This design was run with a modified .lib file in place of the original IHP SG13G2 PDK's. Gate delays, capacitances and power were changed (see the excerpt below), so these are not the results of the original IHP SG13G2. The PDK's .lef, .gds and wire RC files are unchanged.

## config.mk

```make
export PLATFORM = ihp-sg13g2
export DESIGN_NAME = image_mem_arbiter_flat
export DESIGN_NICKNAME = d
export VERILOG_FILES = /design/src/rtl/image_mem_arbiter_if.sv /design/src/rtl/image_mem_arbiter.sv /design/src/flat_wrapper.sv
export SDC_FILE = /design/constraint.sdc
export NUM_CORES = 1
export LEC_CHECK = 0
export BUFFER_PORTS_ARGS = -buffer_cell sg13g2_buf_4
export CAP_MARGIN = 10
export CORE_MARGIN = 22
export CORE_UTILIZATION = 53
export DETAILED_ROUTE_END_ITERATION = 7
export GPL_TIMING_DRIVEN = 0
export LIB_FILES = /design/modified/sg13g2_stdcell_typ_1p20V_25C.lib
export MAX_ROUTING_LAYER = Metal4
export PLACE_DENSITY_LB_ADDON = 0.25
export RECOVER_POWER = 25
export SLEW_MARGIN = 20
export SYNTH_ARGS = -nofsm -noshare
export SYNTH_HDL_FRONTEND = slang
export SYNTH_SLANG_ARGS = --single-unit
export TNS_END_PERCENT = 1
```

## constraint.sdc

```tcl
create_clock -name clk -period 1.2 [get_ports clk]
set_clock_uncertainty 0.05 [all_clocks]
set_input_delay 0.12 -clock clk [delete_from_list [all_inputs] [get_ports clk]]
set_output_delay 0.12 -clock clk [all_outputs]
set_load 0.01 [all_outputs]
```

## src/rtl/image_mem_arbiter_if.sv

```systemverilog
// Requester-side bus of the image RAM arbiter: one access request with its
// grant and the read-return path back to that requester.
interface image_mem_arbiter_if #(
  parameter int unsigned ADDR_W = 20,
  parameter int unsigned DATA_W = 8
);
  logic              req;
  logic              we;
  logic              lock;
  logic [ADDR_W-1:0] addr;
  logic [DATA_W-1:0] wdata;
  logic              gnt;
  logic              rvalid;
  logic [DATA_W-1:0] rdata;

  // Requester drives the access, arbiter answers with grant and read data.
  modport master (
    output req, we, lock, addr, wdata,
    input  gnt, rvalid, rdata
  );

  modport slave (
    input  req, we, lock, addr, wdata,
    output gnt, rvalid, rdata
  );
endinterface

```

## src/rtl/image_mem_arbiter.sv

```systemverilog
// Shares the single-port image RAM between the UART path (U) and the
// down-sampling engine (D). Grants are combinational, RAM controls are
// registered, and read data is steered back using a tag that travels with
// each read through a fixed-latency return pipe.
module image_mem_arbiter #(
  parameter int unsigned ADDR_W = 20,
  parameter int unsigned DATA_W = 8,
  parameter int unsigned RD_LAT = 2,
  parameter int unsigned U_PRIO = 0
) (
  input  logic                      clk,
  input  logic                      rst,
  image_mem_arbiter_if.slave        u_bus,
  image_mem_arbiter_if.slave        d_bus,
  output logic                      mem_en,
  output logic                      mem_we,
  output logic [ADDR_W-1:0]         mem_addr,
  output logic [DATA_W-1:0]         mem_wdata,
  input  logic [DATA_W-1:0]         mem_rdata,
  output logic                      busy
);

  typedef enum logic [1:0] {StIdle, StOwnU, StOwnD} state_e;

  state_e            state_q, state_d;
  logic              last_d_q, last_d_d;   // 1: most recent grant went to D
  logic              gnt_u, gnt_d;

  logic              mem_en_q, mem_en_d;
  logic              mem_we_q, mem_we_d;
  logic [ADDR_W-1:0] mem_addr_q, mem_addr_d;
  logic [DATA_W-1:0] mem_wdata_q, mem_wdata_d;

  // Return pipe: stage 0 lines up with the registered mem_en of the read,
  // stage RD_LAT with the cycle its data is on mem_rdata. Tag 1 = D.
  logic [RD_LAT:0]   pipe_v_q, pipe_v_d;
  logic [RD_LAT:0]   pipe_tag_q, pipe_tag_d;
  logic              ret_v;

  logic [DATA_W-1:0] u_rdata_q, u_rdata_d;
  logic [DATA_W-1:0] d_rdata_q, d_rdata_d;

  // Arbitration: at most one grant, restricted to the owner while locked.
  always_comb begin
    gnt_u = 1'b0;
    gnt_d = 1'b0;
    if (!rst) begin
      case (state_q)
        StOwnU:  gnt_u = u_bus.req;
        StOwnD:  gnt_d = d_bus.req;
        default: begin
          if (u_bus.req && d_bus.req) begin
            // U wins a tie under fixed priority, or when D had the last turn.
            if ((U_PRIO != 0) || last_d_q) gnt_u = 1'b1;
            else                           gnt_d = 1'b1;
          end else begin
            gnt_u = u_bus.req;
            gnt_d = d_bus.req;
          end
        end
      endcase
    end
  end

  assign u_bus.gnt = gnt_u;
  assign d_bus.gnt = gnt_d;

  // Ownership and round-robin history follow every grant.
  always_comb begin
    state_d  = state_q;
    last_d_d = last_d_q;
    if (gnt_u) begin
      state_d  = u_bus.lock ? StOwnU : StIdle;
      last_d_d = 1'b0;
    end else if (gnt_d) begin
      state_d  = d_bus.lock ? StOwnD : StIdle;
      last_d_d = 1'b1;
    end
  end

  // RAM issue: address and write data hold their last values when idle.
  always_comb begin
    mem_en_d    = gnt_u | gnt_d;
    mem_we_d    = (gnt_u & u_bus.we) | (gnt_d & d_bus.we);
    mem_addr_d  = mem_addr_q;
    mem_wdata_d = mem_wdata_q;
    if (gnt_u) begin
      mem_addr_d  = u_bus.addr;
      mem_wdata_d = u_bus.wdata;
    end else if (gnt_d) begin
      mem_addr_d  = d_bus.addr;
      mem_wdata_d = d_bus.wdata;
    end
    pipe_v_d   = {pipe_v_q[RD_LAT-1:0], mem_en_d & ~mem_we_d};
    pipe_tag_d = {pipe_tag_q[RD_LAT-1:0], gnt_d};
  end

  assign ret_v        = pipe_v_q[RD_LAT] & ~rst;
  assign u_bus.rvalid = ret_v & ~pipe_tag_q[RD_LAT];
  assign d_bus.rvalid = ret_v & pipe_tag_q[RD_LAT];

  // Read data is forwarded in its return cycle and held afterwards.
  always_comb begin
    u_rdata_d = u_bus.rvalid ? mem_rdata : u_rdata_q;
    d_rdata_d = d_bus.rvalid ? mem_rdata : d_rdata_q;
  end

  assign u_bus.rdata = u_rdata_d;
  assign d_bus.rdata = d_rdata_d;

  assign mem_en    = mem_en_q;
  assign mem_we    = mem_we_q;
  assign mem_addr  = mem_addr_q;
  assign mem_wdata = mem_wdata_q;
  assign busy      = (state_q != StIdle) | (|pipe_v_q);

  // State registers; reset flushes the return pipe and releases any lock.
  always_ff @(posedge clk) begin
    if (rst) begin
      state_q     <= StIdle;
      last_d_q    <= 1'b1;
      mem_en_q    <= 1'b0;
      mem_we_q    <= 1'b0;
      mem_addr_q  <= '0;
      mem_wdata_q <= '0;
      pipe_v_q    <= '0;
      pipe_tag_q  <= '0;
      u_rdata_q   <= '0;
      d_rdata_q   <= '0;
    end else begin
      state_q     <= state_d;
      last_d_q    <= last_d_d;
      mem_en_q    <= mem_en_d;
      mem_we_q    <= mem_we_d;
      mem_addr_q  <= mem_addr_d;
      mem_wdata_q <= mem_wdata_d;
      pipe_v_q    <= pipe_v_d;
      pipe_tag_q  <= pipe_tag_d;
      u_rdata_q   <= u_rdata_d;
      d_rdata_q   <= d_rdata_d;
    end
  end

endmodule
```

## src/flat_wrapper.sv

```systemverilog
// flat-port wrapper written by rule: the top's interface ports become plain ports
module image_mem_arbiter_flat 
#(
  parameter int unsigned ADDR_W = 20,
  parameter int unsigned DATA_W = 8,
  parameter int unsigned RD_LAT = 2,
  parameter int unsigned U_PRIO = 0
)
  (clk, rst, mem_en, mem_we, mem_addr, mem_wdata, mem_rdata, busy, u_bus_req, u_bus_we, u_bus_lock, u_bus_addr, u_bus_wdata, u_bus_gnt, u_bus_rvalid, u_bus_rdata, d_bus_req, d_bus_we, d_bus_lock, d_bus_addr, d_bus_wdata, d_bus_gnt, d_bus_rvalid, d_bus_rdata);
  image_mem_arbiter_if #(.ADDR_W(ADDR_W), .DATA_W(DATA_W)) u_bus_i ();
  image_mem_arbiter_if #(.ADDR_W(ADDR_W), .DATA_W(DATA_W)) d_bus_i ();
  input  logic clk;
  input  logic rst;
  output logic mem_en;
  output logic mem_we;
  output logic [ADDR_W-1:0] mem_addr;
  output logic [DATA_W-1:0] mem_wdata;
  input  logic [DATA_W-1:0] mem_rdata;
  output logic busy;
  input wire logic [$bits(u_bus_i.req)-1:0] u_bus_req;
  input wire logic [$bits(u_bus_i.we)-1:0] u_bus_we;
  input wire logic [$bits(u_bus_i.lock)-1:0] u_bus_lock;
  input wire logic [$bits(u_bus_i.addr)-1:0] u_bus_addr;
  input wire logic [$bits(u_bus_i.wdata)-1:0] u_bus_wdata;
  output wire logic [$bits(u_bus_i.gnt)-1:0] u_bus_gnt;
  output wire logic [$bits(u_bus_i.rvalid)-1:0] u_bus_rvalid;
  output wire logic [$bits(u_bus_i.rdata)-1:0] u_bus_rdata;
  input wire logic [$bits(d_bus_i.req)-1:0] d_bus_req;
  input wire logic [$bits(d_bus_i.we)-1:0] d_bus_we;
  input wire logic [$bits(d_bus_i.lock)-1:0] d_bus_lock;
  input wire logic [$bits(d_bus_i.addr)-1:0] d_bus_addr;
  input wire logic [$bits(d_bus_i.wdata)-1:0] d_bus_wdata;
  output wire logic [$bits(d_bus_i.gnt)-1:0] d_bus_gnt;
  output wire logic [$bits(d_bus_i.rvalid)-1:0] d_bus_rvalid;
  output wire logic [$bits(d_bus_i.rdata)-1:0] d_bus_rdata;
  assign u_bus_i.req = u_bus_req;
  assign u_bus_i.we = u_bus_we;
  assign u_bus_i.lock = u_bus_lock;
  assign u_bus_i.addr = u_bus_addr;
  assign u_bus_i.wdata = u_bus_wdata;
  assign u_bus_gnt = u_bus_i.gnt;
  assign u_bus_rvalid = u_bus_i.rvalid;
  assign u_bus_rdata = u_bus_i.rdata;
  assign d_bus_i.req = d_bus_req;
  assign d_bus_i.we = d_bus_we;
  assign d_bus_i.lock = d_bus_lock;
  assign d_bus_i.addr = d_bus_addr;
  assign d_bus_i.wdata = d_bus_wdata;
  assign d_bus_gnt = d_bus_i.gnt;
  assign d_bus_rvalid = d_bus_i.rvalid;
  assign d_bus_rdata = d_bus_i.rdata;
  image_mem_arbiter #(.ADDR_W(ADDR_W), .DATA_W(DATA_W), .RD_LAT(RD_LAT), .U_PRIO(U_PRIO)) u_core (.clk(clk), .rst(rst), .u_bus(u_bus_i), .d_bus(d_bus_i), .mem_en(mem_en), .mem_we(mem_we), .mem_addr(mem_addr), .mem_wdata(mem_wdata), .mem_rdata(mem_rdata), .busy(busy));
endmodule
```

## ihp-sg13g2_excerpts/config.mk

```make
# From ihp-sg13g2/config.mk (excerpt)
# The design's config.mk overrides what is set with ?=.
export DONT_USE_CELLS += \
sg13g2_lgcp_1 \
sg13g2_sighold \
sg13g2_slgcp_1 \
sg13g2_dfrbp_2
export CORE_MARGIN ?= 17.5
export PLACE_DENSITY ?= 0.65
export MIN_ROUTING_LAYER    ?= Metal2
export MAX_ROUTING_LAYER    ?= Metal5
```

## ihp-sg13g2_excerpts/tech.lef

```lef
# From ihp-sg13g2/lef/sg13g2_tech.lef (excerpt)
LAYER Metal1
  TYPE ROUTING ;
  DIRECTION HORIZONTAL ;
  PITCH 0.42 ;
  WIDTH 0.16 ;
END Metal1
LAYER Metal2
  TYPE ROUTING ;
  DIRECTION VERTICAL ;
  PITCH 0.48 ;
  WIDTH 0.20 ;
END Metal2
LAYER Metal3
  TYPE ROUTING ;
  DIRECTION HORIZONTAL ;
  PITCH 0.42 ;
  WIDTH 0.20 ;
END Metal3
LAYER Metal4
  TYPE ROUTING ;
  DIRECTION VERTICAL ;
  PITCH 0.48 ;
  WIDTH 0.20 ;
END Metal4
LAYER Metal5
  TYPE ROUTING ;
  DIRECTION HORIZONTAL ;
  PITCH 0.42 ;
  WIDTH 0.20 ;
END Metal5
# From ihp-sg13g2/lef/sg13g2_stdcell.lef (excerpt)
SITE CoreSite
  CLASS CORE ;
  SIZE 0.48 BY 3.78 ;
END CoreSite
```

## ihp-sg13g2_excerpts/setRC.tcl

```tcl
# From ihp-sg13g2/setRC.tcl (excerpt)
# Resistance in kohm and capacitance in pF, per um of wire. Final timing uses extracted values instead.
set_layer_rc -layer Metal2 -resistance 2.53519E-03 -capacitance 1.69121E-04
set_layer_rc -layer Metal3 -resistance 1.54329E-03 -capacitance 1.82832E-04
set_layer_rc -layer Metal4 -resistance 6.31424E-04 -capacitance 1.66454E-04
set_layer_rc -layer Metal5 -resistance 6.84051E-04 -capacitance 8.57431E-05
set_wire_rc -signal -resistance 2.07259E-03 -capacitance 1.73072E-04
set_wire_rc -clock -resistance 2.48603E-03 -capacitance 1.44812E-04
```

## ihp-sg13g2_excerpts/modified/cells.lib

```liberty
/* Modified .lib (not the original IHP SG13G2 values) */
/* Excerpt of the modified library that the flow read. Cells: for some kinds of gate, the type with
   the most instances after synthesis (run 1). Some cells of the worst setup path after synthesis
   (run 1) are included. Some of that path's arcs have their delay table, with only the index points
   near the path's slews and loads. Of an arc's conditions, only those that set its delay on the
   path are kept. Further tables are examples, with their first few index points only. Other cells,
   attributes and tables are omitted. */
/* /design/modified/sg13g2_stdcell_typ_1p20V_25C.lib (modified) */
library (sg13g2_stdcell_typ_1p20V_25C) {
  delay_model : table_lookup;
  capacitive_load_unit (1,pf);
  leakage_power_unit : "1pW";
  time_unit : "1ns";
  voltage_unit : "1V";
  nom_voltage : 1.2;
  power_lut_template (POWER_7x7ds1) {
    variable_1 : input_transition_time;
    variable_2 : total_output_net_capacitance;
  }
  lu_table_template (TIMING_DELAY_7x7ds1) {
    variable_1 : input_net_transition;
    variable_2 : total_output_net_capacitance;
  }
  power_lut_template (passive_POWER_7x1ds1) {
    variable_1 : input_transition_time;
  }
  cell (sg13g2_a21oi_1) {
    area : 9.072;
    cell_leakage_power : 121.346;
    pin (Y) {
      direction : "output";
      function : "!((A1*A2)+B1)";
      timing () {
        related_pin : "A1";
        timing_sense : negative_unate;
        timing_type : combinational;
        cell_rise (TIMING_DELAY_7x7ds1) {
          index_1 ("0.0186, 0.0966");
          index_2 ("0.001, 0.0234");
          values ( \
            "0.0318989, 0.121518", \
            "0.0494005, 0.14359" \
          );
        }
      }
      internal_power () {
        related_pin : "B1";
        rise_power (POWER_7x7ds1) {
          index_1 ("0.0186, 0.0966");
          index_2 ("0.001, 0.0234, 0.039");
          values ( \
            "0.00189611, 0.00227442, 0.00223953", \
            "0.00184585, 0.00206401, 0.00210462" \
          );
        }
      }
    }
    pin (A1) {
      direction : "input";
      capacitance : 0.00337559;
      rise_capacitance : 0.00334423;
      fall_capacitance : 0.00340695;
    }
    pin (A2) {
      direction : "input";
      capacitance : 0.00341543;
      rise_capacitance : 0.00346732;
      fall_capacitance : 0.00336354;
    }
    pin (B1) {
      direction : "input";
      capacitance : 0.00322368;
      rise_capacitance : 0.00330266;
      fall_capacitance : 0.00314472;
    }
  }
  cell (sg13g2_and2_1) {
    area : 9.072;
    cell_leakage_power : 192.654;
    pin (X) {
      direction : "output";
      function : "(A*B)";
      timing () {
        related_pin : "B";
        timing_sense : positive_unate;
        timing_type : combinational;
        cell_fall (TIMING_DELAY_7x7ds1) {
          index_1 ("0.0186, 0.0966");
          index_2 ("0.001, 0.0234, 0.039");
          values ( \
            "0.0571437, 0.109707, 0.142307", \
            "0.0905503, 0.144166, 0.176899" \
          );
        }
      }
    }
    pin (A) {
      direction : "input";
      capacitance : 0.00195777;
      rise_capacitance : 0.00195916;
      fall_capacitance : 0.00195637;
    }
    pin (B) {
      direction : "input";
      capacitance : 0.00195281;
      rise_capacitance : 0.00199391;
      fall_capacitance : 0.00191171;
    }
  }
  cell (sg13g2_buf_8) {
    area : 23.5872;
    cell_leakage_power : 699.617;
    pin (X) {
      direction : "output";
      function : "A";
      timing () {
        related_pin : "A";
        timing_sense : positive_unate;
        timing_type : combinational;
        cell_rise (TIMING_DELAY_7x7ds1) {
          index_1 ("0.0186, 0.0966");
          index_2 ("0.001, 0.1872");
          values ( \
            "0.0407854, 0.093959", \
            "0.0683853, 0.122417" \
          );
        }
      }
      internal_power () {
        related_pin : "A";
        rise_power (POWER_7x7ds1) {
          index_1 ("0.0186, 0.0966, 0.174");
          index_2 ("0.001, 0.1872");
          values ( \
            "0.0350607, 0.0390706", \
            "0.03437, 0.0371447", \
            "0.0348016, 0.036564" \
          );
        }
      }
    }
    pin (A) {
      direction : "input";
      capacitance : 0.00693828;
      rise_capacitance : 0.00705417;
      fall_capacitance : 0.0068224;
    }
  }
  cell (sg13g2_dfrbpq_1) {
    area : 48.9888;
    cell_leakage_power : 490.095;
    pin (Q) {
      direction : "output";
      function : "IQ";
      timing () {
        related_pin : "CLK";
        timing_sense : non_unate;
        timing_type : rising_edge;
        cell_rise (TIMING_DELAY_7x7ds1) {
          index_1 ("0.0186, 0.0966");
          index_2 ("0.001, 0.0234");
          values ( \
            "0.101603, 0.144011", \
            "0.126024, 0.168806" \
          );
        }
      }
    }
    pin (CLK) {
      direction : "input";
      capacitance : 0.00265889;
      rise_capacitance : 0.00285058;
      fall_capacitance : 0.00243526;
      internal_power () {
        rise_power (passive_POWER_7x1ds1) {
          index_1 ("0.0186, 0.0966, 0.174");
          values ( \
            "0.00850604, 0.00820859, 0.00822891" \
          );
        }
      }
    }
    pin (D) {
      direction : "input";
      capacitance : 0.00136284;
      rise_capacitance : 0.00135315;
      fall_capacitance : 0.00137253;
    }
    pin (RESET_B) {
      direction : "input";
      capacitance : 0.00488319;
      rise_capacitance : 0.00489273;
      fall_capacitance : 0.00487524;
    }
    ff (IQ,IQN) {
      clear : "RESET_B'";
      clocked_on : "CLK";
      next_state : "D";
    }
  }
  cell (sg13g2_inv_1) {
    area : 5.4432;
    cell_leakage_power : 90.0946;
    pin (Y) {
      direction : "output";
      function : "!(A)";
      timing () {
        related_pin : "A";
        timing_sense : negative_unate;
        timing_type : combinational;
        cell_rise (TIMING_DELAY_7x7ds1) {
          index_1 ("0.0186, 0.0966");
          index_2 ("0.001, 0.0234");
          values ( \
            "0.0178913, 0.0738603", \
            "0.0346551, 0.11082" \
          );
        }
      }
    }
    pin (A) {
      direction : "input";
      capacitance : 0.00309685;
      rise_capacitance : 0.00315274;
      fall_capacitance : 0.00304097;
    }
  }
  cell (sg13g2_mux2_1) {
    area : 18.144;
    cell_leakage_power : 403.996;
    pin (X) {
      direction : "output";
      function : "(!S*A0)+(S*A1)";
    }
    pin (A0) {
      direction : "input";
      capacitance : 0.00272494;
      rise_capacitance : 0.00276655;
      fall_capacitance : 0.00268332;
    }
    pin (A1) {
      direction : "input";
      capacitance : 0.00282692;
      rise_capacitance : 0.00286836;
      fall_capacitance : 0.00278547;
    }
    pin (S) {
      direction : "input";
      capacitance : 0.0049493;
      rise_capacitance : 0.00499466;
      fall_capacitance : 0.00490395;
    }
  }
  cell (sg13g2_mux2_2) {
    area : 19.9584;
    pin (X) {
      direction : "output";
      function : "(!S*A0)+(S*A1)";
      timing () {
        related_pin : "S";
        timing_sense : negative_unate;
        timing_type : combinational;
        when : "(A0 * !A1)";
        cell_fall (TIMING_DELAY_7x7ds1) {
          index_1 ("0.0186, 0.0966, 0.174");
          index_2 ("0.001, 0.0468");
          values ( \
            "0.172757, 0.257638", \
            "0.208782, 0.293936", \
            "0.231794, 0.316738" \
          );
        }
      }
    }
    pin (A0) {
      direction : "input";
      capacitance : 0.00271664;
      rise_capacitance : 0.00275532;
      fall_capacitance : 0.00267795;
    }
    pin (A1) {
      direction : "input";
      capacitance : 0.00281776;
      rise_capacitance : 0.00285658;
      fall_capacitance : 0.00277895;
    }
    pin (S) {
      direction : "input";
      capacitance : 0.00494134;
      rise_capacitance : 0.00498683;
      fall_capacitance : 0.00489584;
    }
  }
  cell (sg13g2_nand2_1) {
    area : 7.2576;
    cell_leakage_power : 129.181;
    pin (Y) {
      direction : "output";
      function : "!(A*B)";
      timing () {
        related_pin : "A";
        timing_sense : negative_unate;
        timing_type : combinational;
        cell_rise (TIMING_DELAY_7x7ds1) {
          index_1 ("0.0186, 0.0966");
          index_2 ("0.001, 0.0234");
          values ( \
            "0.0156754, 0.0599336", \
            "0.0301569, 0.089364" \
          );
        }
      }
    }
    pin (A) {
      direction : "input";
      capacitance : 0.00256848;
      rise_capacitance : 0.0026056;
      fall_capacitance : 0.00253136;
    }
    pin (B) {
      direction : "input";
      capacitance : 0.00265053;
      rise_capacitance : 0.00275547;
      fall_capacitance : 0.00254558;
    }
  }
  cell (sg13g2_nor2b_1) {
    area : 9.072;
    cell_leakage_power : 207.11;
    pin (Y) {
      direction : "output";
      function : "!(A+!B_N)";
    }
    pin (A) {
      direction : "input";
      capacitance : 0.00228031;
      rise_capacitance : 0.00233796;
      fall_capacitance : 0.00222267;
    }
    pin (B_N) {
      direction : "input";
      capacitance : 0.00176743;
      rise_capacitance : 0.00179098;
      fall_capacitance : 0.00174388;
    }
  }
  cell (sg13g2_nor2b_2) {
    area : 12.7008;
    pin (Y) {
      direction : "output";
      function : "!(A+!B_N)";
      timing () {
        related_pin : "A";
        timing_sense : negative_unate;
        timing_type : combinational;
        cell_rise (TIMING_DELAY_7x7ds1) {
          index_1 ("0.0186, 0.0966, 0.174");
          index_2 ("0.001, 0.0468");
          values ( \
            "0.0301075, 0.16358", \
            "0.0502792, 0.198198", \
            "0.0604691, 0.231106" \
          );
        }
      }
      timing () {
        related_pin : "B_N";
        timing_sense : positive_unate;
        timing_type : combinational;
        cell_rise (TIMING_DELAY_7x7ds1) {
          index_1 ("0.0186, 0.0966, 0.174");
          index_2 ("0.001, 0.0468");
          values ( \
            "0.0769862, 0.209702", \
            "0.114252, 0.247084", \
            "0.138993, 0.272603" \
          );
        }
      }
    }
    pin (A) {
      direction : "input";
      capacitance : 0.00442389;
      rise_capacitance : 0.00454582;
      fall_capacitance : 0.00430196;
    }
    pin (B_N) {
      direction : "input";
      capacitance : 0.00209077;
      rise_capacitance : 0.00212552;
      fall_capacitance : 0.00205602;
    }
  }
  cell (sg13g2_o21ai_1) {
    area : 9.072;
    cell_leakage_power : 110.177;
    pin (Y) {
      direction : "output";
      function : "!((A1+A2)*B1)";
      timing () {
        related_pin : "A1";
        timing_sense : negative_unate;
        timing_type : combinational;
        cell_rise (TIMING_DELAY_7x7ds1) {
          index_1 ("0.0186, 0.0966, 0.174");
          index_2 ("0.001, 0.0234");
          values ( \
            "0.062831, 0.210209", \
            "0.0896274, 0.24067", \
            "0.107051, 0.266739" \
          );
        }
      }
    }
    pin (A1) {
      direction : "input";
      capacitance : 0.00354013;
      rise_capacitance : 0.00363739;
      fall_capacitance : 0.00344287;
    }
    pin (A2) {
      direction : "input";
      capacitance : 0.00350763;
      rise_capacitance : 0.00370392;
      fall_capacitance : 0.00331134;
    }
    pin (B1) {
      direction : "input";
      capacitance : 0.00337011;
      rise_capacitance : 0.0034646;
      fall_capacitance : 0.00327562;
    }
  }
  cell (sg13g2_or2_2) {
    area : 10.8864;
    cell_leakage_power : 233.685;
    pin (X) {
      direction : "output";
      function : "(A+B)";
      timing () {
        related_pin : "A";
        timing_sense : positive_unate;
        timing_type : combinational;
        cell_rise (TIMING_DELAY_7x7ds1) {
          index_1 ("0.0186, 0.0966, 0.174");
          index_2 ("0.001, 0.0468, 0.078");
          values ( \
            "0.0725694, 0.150624, 0.198207", \
            "0.117853, 0.196745, 0.244309", \
            "0.148787, 0.230015, 0.277501" \
          );
        }
      }
    }
    pin (A) {
      direction : "input";
      capacitance : 0.00272626;
      rise_capacitance : 0.00271325;
      fall_capacitance : 0.00273928;
    }
    pin (B) {
      direction : "input";
      capacitance : 0.00253483;
      rise_capacitance : 0.00259299;
      fall_capacitance : 0.00247665;
    }
  }
  cell (sg13g2_tiehi) {
    area : 7.2576;
    cell_leakage_power : 81.8732;
    pin (L_HI) {
      direction : "output";
      function : "1";
    }
  }
}
```

(results with the modified .lib)
# Use of the excerpt's cells after synthesis (run 1)
# synth_cell_usage
lib_cell	n	area_um2
dfrbpq_1	55	2694.4
nand2_1	36	261.3
a21oi_1	32	290.3
inv_1	32	174.2
and2_1	17	154.2
buf_8	13	306.6
mux2_1	9	163.3
mux2_2	7	139.7
o21ai_1	6	54.4
nor2b_1	5	45.4
nor2b_2	2	25.4
or2_2	1	10.9
tiehi	1	7.3
types not in the excerpt (13)	54	654.9
all cells	270	4982.3

# Cell delays on the worst setup path before layout (run 1)
# Ideal clock, no wire load.
# synth_launch
path_type	input to register
input_arrival_ns	0.1200
# synth_path_arcs
lib_cell	pins	edges	input_transition_ns	output_load_pF	cell_delay_ns
buf_8	A to X	fall to fall	0.0000	0.0307	0.0472
nor2b_2	A to Y	fall to rise	0.0193	0.0049	0.0416
nor2b_2	B_N to Y	rise to rise	0.0386	0.0070	0.1041
buf_8	A to X	rise to rise	0.0473	0.0499	0.0650
mux2_2	S to X	rise to fall	0.0286	0.0119	0.1976
and2_1	B to X	fall to fall	0.0537	0.0014	0.0730
# synth_capture
t_arrival_ns	0.6484
t_required_ns	1.0744
slack_ns	0.4259

(results with the modified .lib)
==> impl_results.md, run 1 <==
* Status: completed
* Total number of vias at about 2500
* Comb power frac at 16.7%
* Number of placed I/O pins at approximately 120
* Router iterations before antenna repair at 5
* Reg clk slew, reported paths at 40 ps
* Post-route fraction of the period consumed by the critical path at 94.29%
* Transition time of the tightest slew-check pin at 168.7 ps
* Core box area at between 9000 and 10000 um2
* Worst-case headroom to the max-slew limit at 93.27%
* Sequential share of the synthesized area at about 54%
* Number of synthesis warnings at 1
* Arr. time, crit path at approximately 1200 ps
* Cells after synthesis at 270
* Die Span Y at roughly 140 um
* Yosys reg bits at 55
* Routed wire per std cell at around 27 um
* Via count of the first global-routing pass at 2709
* Post-route minimum period at about 1100 ps
* RSZ-0062 raised after global routing: false
* Antenna violations before repair at 0
* Post-placement worst setup slack at -52.20 ps
* Summed instance area of the synthesized netlist at roughly 5000 um2
* Most common cell after layout, fill and taps aside: sg13g2_buf_4
* P_leak at between 200 and 250 nW
* Final #Nets at 549
* Hold Path Class: input port to register
* Remaining routing DRC violations at 0
* Global-route Metal2 utilization at roughly 24%
* Cell Rows at 25
* Number of endpoints with negative hold slack in the final report at 0
* Hold depth at 3
* Setup violations, final at 0
* Most congested layer reported by global routing: Metal2
* TritonCTS buffer count at 9
* Leftover overflow at the end of global routing at 0
* Layout cell share with drive strength beyond 1 at between 20% and 30%
* Post-route standard cell area excluding fillers at between 7000 and 8000 um2
* Htree depth at 3
* Total Power at between 3 and 4 mW
* Maximum number of pins on one net before global-route repair at 9
* HPWL Detailed at between 10000 and 15000 um
* Power share of the clock group at 20.4%
* CTS tree: done
* Full die area at a little under 20000 um2
* Int Pwr at between 2 and 3 mW
* Initial standard-cell utilization of the core at a little over half
* Max-cap check violation count at 0
* Library cells used by synthesis at 26
* GR Metal4 Demand/Resource at less than 1%
* Endpoint of the most critical register-to-register path: u_core.mem_addr[7]
* Clock tree root driver cell: sg13g2_buf_4
* Max-slew violation count at 0
* Number of DRC violations after detailed-routing iteration 0 at 138
* Sw Share at roughly a fifth
* Most used cells in the layout excluding fill and tap cells: 109 x sg13g2_buf_4, 55 x sg13g2_dfrbpq_1, 55 x sg13g2_tiehi
* Reg-to-reg slack, setup at 70 ps
* Antenna violation net count after detailed routing at 0
* Placed standard-cell area at approximately 7300 um2
* VDD IR max at about 6600 uV
* Worst hold slack at 30.46 ps
* Critical-path maximum fanout at 8
* Start point of the worst hold path: d_bus_wdata[3]
* Reg2reg start: u_core.state_q[0]
* Setup crit end kind: register
* Antenna diode count at 0
* Clock tree buffer depth at 2
* Number of buffers added on ports at 120
* Minimum setup slack in the final design at 68.50 ps
* Die width at between 100 and 150 um
* Category of the most critical setup path: register to register
* Net load switching power at approximately 0.66 mW
* Clock Latency Late Sink at around 150 ps
* Clock sink total at 55
* Tap cell count at 0
* Layout-stage area growth over the synthesis result at 45.70%
* Worst setup SP type: register
* Metal3 Track Usage GR at about an eighth
* Total detailed-routing wirelength at around 13000 um
* Hold endpoint: u_core.mem_wdata[3]
* Max-fanout violation count at 0
* Power share of the sequential group at 62.9%
* Highest Clock Rate at approximately 0.88 GHz
* Depth of the worst register-to-register path at 10
* Global-route wire length before repair at 19560 um
* Fill cell total of the finished layout at about 360
* Required time at the worst-slack endpoint at approximately 1200 ps
* Final weighted congestion in routability-driven placement at between 0.6 and 0.7
* Via/cell ratio at ~5.2
* Average instance area after synthesis at around 18 um2
* Overall Global Routing Usage at between 10 and 15%
* Power per cell area at ~440 nW/um2
cell families (layout without fill, tap and decap cells):
family                 Yosys count  count (layout)  synth area share, %
multiplexers                    16              16                6.082
buffers and inverters           56             208                11.62
flip-flops                      55              55                54.08
AND/OR/NAND/NOR                 71              71                11.73
other                            1              55               0.1457
AO/OA/AOI/OAI                   71              71                16.35
what timing repair did:
action / CTS / global route
gates resized for setup: 1 / 2
endpoints found under the setup margin: 6 / 18
setup buffers: 0 / 0
hold endpoints to repair: 1 / 0
hold buffers: 1 / 0
pin swaps: 0 / 0
registers in the layout (all words and copies together), names as in the netlist:
signal / cells
u_core.mem_addr: 20
u_core.d_rdata_q: 8
u_core.mem_wdata: 8
u_core.u_rdata_q: 8
u_core.pipe_tag_q: 3
u_core.pipe_v_q: 3
u_core.state_q: 2
u_core.last_d_q: 1
u_core.mem_en: 1
u_core.mem_we: 1
through the flow:
stage	TNS [ps]	util [%]	cells
2_1_floorplan	0	-	324
3_3_place_gp	0	78.05	444
3_5_place_dp	-391.9	79.72	465
4_1_cts	0	81.51	476
5_1_grt	0	79.62	476
6_report	0	79.62	476
cell usage after synthesis (all sizes together):
master	instances	area [um2]
dfrbpq	55	2694
nand2	36	261.3
inv	34	192.3
a21oi	32	290.3
a221oi	29	420.9
buf	22	386.5
and2	17	154.2
mux2	16	303.0
nor2b	7	70.76
o21ai	6	54.43
nand2b	5	45.36
nor2	3	21.77
a21o	2	27.22
a22oi	2	21.70
nand3	1	9.072
nor4	1	10.89
or2	1	10.89
tiehi	1	7.258
power by group through the flow:
stage | Combinational [mW] | Sequential [mW] | Clock (mW)
4_1_cts | 0.578 | 2.03 | 0.670
3_5_place_dp | 0.571 | 2.05 | 0
3_3_place_gp | 0.535 | 2.05 | 0
5_1_grt | 0.591 | 2.03 | 0.726
6_report | 0.538 | 2.03 | 0.656
2_1_floorplan | 0.228 | 2.06 | 0
critical path, stage by stage (launching register included):
cell	delay (ps)
sg13g2_dfrbpq_1	120
sg13g2_buf_8	50
sg13g2_buf_1	100
sg13g2_o21ai_1	140
sg13g2_a21o_2	110
sg13g2_buf_8	50
sg13g2_buf_2	90
sg13g2_buf_8	70
sg13g2_buf_1	120
sg13g2_nand2_1	60
sg13g2_a221oi_1	100
worst max-delay path by stage:
stage,startpoint,endpoint,slack (ps),cells after the start
floorplan,rst,u_core.u_rdata_q[0],430,6
global placement,rst,u_bus_rdata[4],370,6
detailed placement,rst,u_core.mem_addr[7],-50,13
CTS,u_core.state_q[0],u_core.mem_addr[7],10,10
global route,u_core.state_q[0],u_core.mem_addr[4],7,10
finish,u_core.state_q[0],u_core.mem_addr[7],70,10
layer usage:
layer / wire, um / share of wire (%)
Metal5: 0 / 0
Metal4: 328 / 2.6
Metal3: 5421 / 42
Metal2: 7107 / 55
layout make-up:
class | instances | area [um2] | share of cell area (%)
tie cells | 55 | 399.2 | 5.499
inverters | 34 | 192.3 | 2.649
clock buffers | 10 | 145.2 | 2.000
multi-input cells | 158 | 1702 | 23.44
flip-flops and latches | 55 | 2694 | 37.12
plain buffers | 22 | 370.1 | 5.099
repair buffers | 142 | 1756 | 24.19
No activity file was read; power rests on OpenSTA's default activity.
==> run 2, diff against run 1 <==
==> constraint.sdc (replaced) <==
create_clock -name clk -period 1.2 [get_ports clk]
set_clock_uncertainty 0.05 [all_clocks]
set_input_delay 0.24 -clock clk [delete_from_list [all_inputs] [get_ports clk]]
set_output_delay 0.24 -clock clk [all_outputs]
set_load 0.01 [all_outputs]
(results with the modified .lib)
==> impl_results.md, run 2 (synthesized netlist as in run 1, its figures left out) <==
* Most used cells in the layout excluding fill and tap cells: 113 x sg13g2_buf_4, 55 x sg13g2_dfrbpq_1, 55 x sg13g2_tiehi
* Remaining routing DRC violations at 0 (unchanged)
* Sw Share at 20.27% (-0.10 points)
* Power share of the sequential group at 62.7% (-0.2 points)
* Cell Rows at 25 (unchanged)
* Setup violations, final at 0 (unchanged)
* Accumulated negative setup slack at 0 ps (unchanged)
* Antenna violations before repair at 0 (unchanged)
* Final #Nets at 551 (+0.36%)
* Max-cap check violation count at 0 (unchanged)
* Die Span Y at 141.0 um (unchanged)
* Required time at the worst-slack endpoint at 910 ps (-310 ps)
* Core occupancy in the finished layout at 80.54% (+0.92 points)
* Number of DRC violations after detailed-routing iteration 0 at 133 (-3.6%)
* Total number of vias at 2510 (+0.60%)
* TritonCTS buffer count at 9 (unchanged)
* Htree depth at 3 (unchanged)
* Clock tree root driver cell: sg13g2_buf_4
* Number of buffers added on ports at 120 (unchanged)
* Int Pwr at 2.579 mW (+0.47%)
* Critical path cell sequence: buf_8 > buf_8 > nor2b_2 > nor2b_2 > buf_8 > buf_8 > mux2_2 > buf_4
* Highest Clock Rate at 0.8528 GHz (-3.5%)
* Power per cell area at 440.5 nW/um2 (-0.80%)
* Layout-stage area growth over the synthesis result at 47.38%
* Category of the most critical setup path: input port to output pin
* Maximum number of pins on one net before global-route repair at 9 (unchanged)
* Initial standard-cell utilization of the core at 54.65% (unchanged)
* Comb power frac at 17.0% (+0.3 points)
* Setup crit end kind: output pin
* Full die area at 19870 um2 (unchanged)
* Power share of the clock group at 20.2% (-0.2 points)
* Final weighted congestion in routability-driven placement at 0.6851 (unchanged)
* Overall Global Routing Usage at 12.66% (+0.086 points)
* Max-slew violation count at 0 (unchanged)
* Antenna diode count at 0 (unchanged)
* VDD IR max at 6617 uV (about the same)
* Max-fanout violation count at 0 (unchanged)
* Metal4 layer wire length in the routed design at 401 um (+22%)
* Critical-path maximum fanout at 8 (unchanged)
* Antenna violation net count after detailed routing at 0 (unchanged)
* Hold Path Class: input port to register
* Status: completed
* Total detailed-routing wirelength at 12930 um (+0.58%)
* Layout cell share with drive strength beyond 1 at 30.96% (+1.3 points)
* Post-route fraction of the period consumed by the critical path at 97.71% (+3.4 points)
* Footprint of the flip-flops and latches at 2694 um2 (unchanged)
* Placed standard-cell area at 7268 um2 (unchanged)
* Clock sink total at 55 (unchanged)
* Arr. time, crit path at 880 ps (-270 ps)
* Post-route minimum period at 1173 ps (+41.04 ps)
* Largest register FFs at 20 (unchanged)
* Most common cell after layout, fill and taps aside: sg13g2_buf_4
* Router iterations before antenna repair at 4 (-1)
* Tap cell count at 0 (unchanged)
* Worst setup SP type: input port
* P_leak at 215.9 nW (-1.3%)
* Net load switching power at 0.6557 mW (-0.17%)
* Routed wire per std cell at 27.05 um (+0.15%)
* Most prevalent standard cell on the critical path: sg13g2_buf_8
* Footprint of the multi-input gates at 1702 um2 (unchanged)
* Total Power at 3.234 mW (+0.34%)
* Clock tree buffer depth at 2 (unchanged)
* HPWL Detailed at 10840 um (unchanged)
* Number of hold buffers added after cts at 0 (-1)
* Number of buffers and inverters on the critical path at 5 (-1)
* Uppermost layer routed: Metal4
* Worst-case headroom to the max-slew limit at 93.31% (about the same)
* Biggest cell delay along the critical path at 190 ps (+50 ps)
* Via count of the first global-routing pass at 2718 (+0.33%)
* RSZ-0062 raised after global routing: true
* Number of endpoints with negative hold slack in the final report at 0 (unchanged)
* Slowest library cell on the worst path: sg13g2_mux2_2
* Clock Latency Late Sink at 150 ps (about the same)
* Wire length the detailed router placed on Metal2 at 7105 um (about the same)
* Via/cell ratio at 5.251 (+0.18%)
* Reg clk slew, reported paths at 40 ps (about the same)
* Die width at 141.0 um (unchanged)
* CTS tree: done
* Metal3 WL at 5422 um (about the same)
* Post-route standard cell area excluding fillers at 7343 um2 (+1.1%)
* Fill cell total of the finished layout at 351 (-3.6%)
* Global-route wire length before repair at 19700 um (+0.70%)
* Cell type group with the largest total delay on the critical path: buffers and inverters
* Transition time of the tightest slew-check pin at 167.7 ps (-0.9742 ps)
* Core box area at 9117 um2 (unchanged)
* Leftover overflow at the end of global routing at 0 (unchanged)
* Number of placed I/O pins at 123 (unchanged)
## run 2: final cells by class
| class | count | area share (%) |
|---|---|---|
| plain buffers | 22 | 5.263 |
| clock buffers | 10 | 1.977 |
| inverters | 34 | 2.619 |
| multi-input cells | 158 | 23.18 |
| flip-flops and latches | 55 | 36.69 |
| tie cells | 55 | 5.436 |
| repair buffers | 144 | 24.83 |
## run 2: worst paths after layout
| check | start | slack (ps) | to | cells after the start |
|---|---|---|---|---|
| worst min register to register | u_core.pipe_tag_q[0] | 130 | u_core.pipe_tag_q[1] | 1 |
| worst min-delay path | rst | 120 | u_core.pipe_tag_q[1] | 2 |
| worst max-delay path | rst | 30 | u_bus_rdata[3] | 8 |
| worst max register to register | u_core.state_q[0] | 70 | u_core.mem_addr[7] | 10 |
## run 2: timing repair
item / CTS / global route
setup buffers: 3 / 0
endpoints found under the setup margin: 20 / 26
gates resized for setup: 6 / 3
## run 2: power groups by stage
stage                     Combinational, mW  Clock, mW  Sequential, mW
after floorplan                       0.228          0            2.06
after global placement                0.535          0            2.05
after detailed placement              0.571          0            2.05
after CTS                             0.579      0.670            2.03
after global routing                  0.604      0.726            2.03
final                                 0.551      0.654            2.03
## run 2: per-layer routing
metal | global-route usage (%) | vias to the layer above
Metal1 | - | 1325
Metal2 | 24.53 | 1133
Metal3 | 12.88 | 52
Metal4 | 0.4986 | 0
Metal5 | - | -
## run 2: metrics by stage
| stage | instances | hold WS [ps] | worst slack (ps) |
|---|---|---|---|
| after floorplan | 324 | 124.5 | 214.6 |
| after global placement | 444 | 126.6 | 132.7 |
| after detailed placement | 465 | 127.0 | -209.0 |
| after CTS | 478 | 106.3 | 11.35 |
| after global routing | 478 | 98.60 | -9.151 |
| final | 478 | 115.6 | 27.46 |
## run 2: worst register-to-register path, delay by kind of cell, from the launching register on
family	cells	stage delay (ps)
AND/OR/NAND/NOR	1	60
flip-flops	1	120
AO/OA/AOI/OAI	3	350
buffers and inverters	6	480
==> run 3, diff against run 2 <==
- PLACE_DENSITY: unset -> 0.87
- PLACE_DENSITY_LB_ADDON: 0.25 -> unset
(results with the modified .lib)
==> impl_results.md, run 3 (synthesized netlist as in run 1, its figures left out) <==
* Transition time of the tightest slew-check pin at 144.7 ps (-23.04 ps)
* Final #Nets at 549 (-0.36%)
* Clock tree root driver cell: sg13g2_buf_4
* Number of buffers and inverters on the critical path at 5 (unchanged)
* Arr. time, crit path at 900 ps (+20 ps)
* Fill cell total of the finished layout at 377 (+7.4%)
* Clock tree buffer depth at 2 (unchanged)
* Remaining routing DRC violations at 0 (unchanged)
* Clock Latency Late Sink at 160 ps (about the same)
* Count of non-filler cells in the finished layout at 476 (-0.42%)
* Most congested layer reported by global routing: Metal2
* Router iterations before antenna repair at 4 (unchanged)
* Setup violations, final at 0 (unchanged)
* Worst-case headroom to the max-slew limit at 94.23% (+0.92 points)
* Max-slew violation count at 0 (unchanged)
* Cell Rows at 25 (unchanged)
* GR Metal4 Demand/Resource at 0.3086% (-0.19 points)
* HPWL Detailed at 10840 um (about the same)
* Die Span Y at 141.0 um (unchanged)
* Global-route Metal2 utilization at 25.55% (+1.0 points)
* Minimum setup slack in the final design at 12.18 ps (-15.28 ps)
* Clock sink total at 55 (unchanged)
* P_leak at 209.4 nW (-3.0%)
* Antenna violations before repair at 0 (unchanged)
* Number of buffers added on ports at 120 (unchanged)
* Global-route wire length before repair at 19610 um (-0.48%)
* Reg clk slew, reported paths at 30 ps (about the same)
* Routed wire per std cell at 27.10 um (+0.19%)
* VDD IR max at 3492 uV (-47%)
* Core box area at 9117 um2 (unchanged)
* Power per cell area at 441.2 nW/um2 (+0.17%)
* Critical path cell sequence: buf_8 > buf_8 > nor2b_2 > nor2b_2 > buf_8 > buf_16 > mux2_2 > buf_4
* Category of the most critical setup path: input port to output pin
* Layout cell share with drive strength beyond 1 at 31.51% (+0.55 points)
* Layout-stage area growth over the synthesis result at 47.56%
* Max-fanout violation count at 0 (unchanged)
* Placed standard-cell area at 7268 um2 (unchanged)
* Max-cap check violation count at 0 (unchanged)
* Number of placed I/O pins at 123 (unchanged)
* Tap cell count at 0 (unchanged)
* Post-route minimum period at 1188 ps (+15.28 ps)
* Antenna violation net count after detailed routing at 0 (unchanged)
* Required time at the worst-slack endpoint at 910 ps (about the same)
* Die width at 141.0 um (unchanged)
* Most prevalent standard cell on the critical path: sg13g2_buf_8
* Status: completed
* Total Power at 3.244 mW (+0.29%)
* Most used cells in the layout excluding fill and tap cells: 112 x sg13g2_buf_4, 55 x sg13g2_tiehi, 54 x sg13g2_dfrbpq_1
* Leftover overflow at the end of global routing at 0 (unchanged)
* Initial standard-cell utilization of the core at 54.65% (unchanged)
* Slowest library cell on the worst path: sg13g2_mux2_2
* Maximum number of pins on one net before global-route repair at 9 (unchanged)
* Total detailed-routing wirelength at 12900 um (-0.23%)
* Biggest cell delay along the critical path at 190 ps (about the same)
* Hold Path Class: input port to register
* Metal3 Track Usage GR at 12.61% (-0.27 points)
* Most common cell after layout, fill and taps aside: sg13g2_buf_4
* RSZ-0062 raised after global routing: true
* TritonCTS buffer count at 9 (unchanged)
* Highest Clock Rate at 0.8419 GHz (-1.3%)
* Cell type group with the largest total delay on the critical path: buffers and inverters
* Post-route standard cell area excluding fillers at 7352 um2 (+0.12%)
* Number of endpoints with negative hold slack in the final report at 0 (unchanged)
* Worst setup SP type: input port
* Setup crit end kind: output pin
* Accumulated negative setup slack at 0 ps (unchanged)
* Number of placed cells counting well taps at 465 (unchanged)
* Htree depth at 3 (unchanged)
* Post-placement worst setup slack at -226.2 ps (-17.15 ps)
* Number of DRC violations after detailed-routing iteration 0 at 183 (+38%)
* Largest register FFs at 20 (unchanged)
* Final weighted congestion in routability-driven placement at 0.6982 (+1.9%)
* Full die area at 19870 um2 (unchanged)
* Via count of the first global-routing pass at 2682 (-1.3%)
* Post-route fraction of the period consumed by the critical path at 98.99% (+1.3 points)
* Overall Global Routing Usage at 12.80% (+0.14 points)
* Critical-path maximum fanout at 8 (unchanged)
* CTS tree: done
* Antenna diode count at 0 (unchanged)
* Via/cell ratio at 5.319 (+1.3%)
* Total number of vias at 2532 (+0.88%)
[run 3: cell count changes in the layout (fill, tap and decap cells not counted), sizes merged]
cell / change
buf: -2
[run 3: worst paths after layout]
check | start | to | slack, ps | cells past startpoint
worst max-delay path | rst | u_bus_rdata[6] | 10 | 8
worst min-delay path | rst | u_core.pipe_tag_q[1] | 110 | 2
worst max register to register | u_core.state_q[0] | u_core.mem_addr[9] | 110 | 10
worst min register to register | u_core.pipe_tag_q[0] | u_core.pipe_tag_q[1] | 130 | 1
[run 3: metal layers]
metal / part of all wire, % / wire length (um) / up-vias
Metal1: - / - / 1321
Metal2: 57 / 7320 / 1137
Metal4: 3.5 / 457 / 0
Metal5: 0 / 0 / -
Metal3: 40 / 5122 / 74
[run 3: repair_timing]
action / in CTS / in global routing
pin swaps: 0 / 1
setup buffers: 1 / 0
setup endpoints to repair: 21 / 25
resized for setup: 11 / 3
hold buffers: 0 / 0
gates cloned: 0 / 0
[run 3: report_power, final]
group | switching (mW) | total, mW | internal [mW]
logic | 0.261 | 0.548 | 0.288
clock network | 0.373 | 0.665 | 0.292
registers | 0.0316 | 2.03 | 2.00
[run 3: cell type report]
| type | count | area (um2) | area share [%] |
|---|---|---|---|
| plain buffers | 22 | 386.5 | 5.257 |
| tie cells | 55 | 399.2 | 5.429 |
| multi-input cells | 158 | 1702 | 23.15 |
| repair buffers | 142 | 1827 | 24.85 |
| flip-flops and latches | 55 | 2696 | 36.67 |
| inverters | 34 | 196.0 | 2.665 |
| clock buffers | 10 | 145.2 | 1.974 |
[run 3: metrics by stage]
stage	util, %	hold slack (ps)
2_1_floorplan	-	124.5
3_3_place_gp	78.05	127.7
3_5_place_dp	79.72	125.6
4_1_cts	81.87	104.7
5_1_grt	80.64	98.85
6_report	80.64	112.7
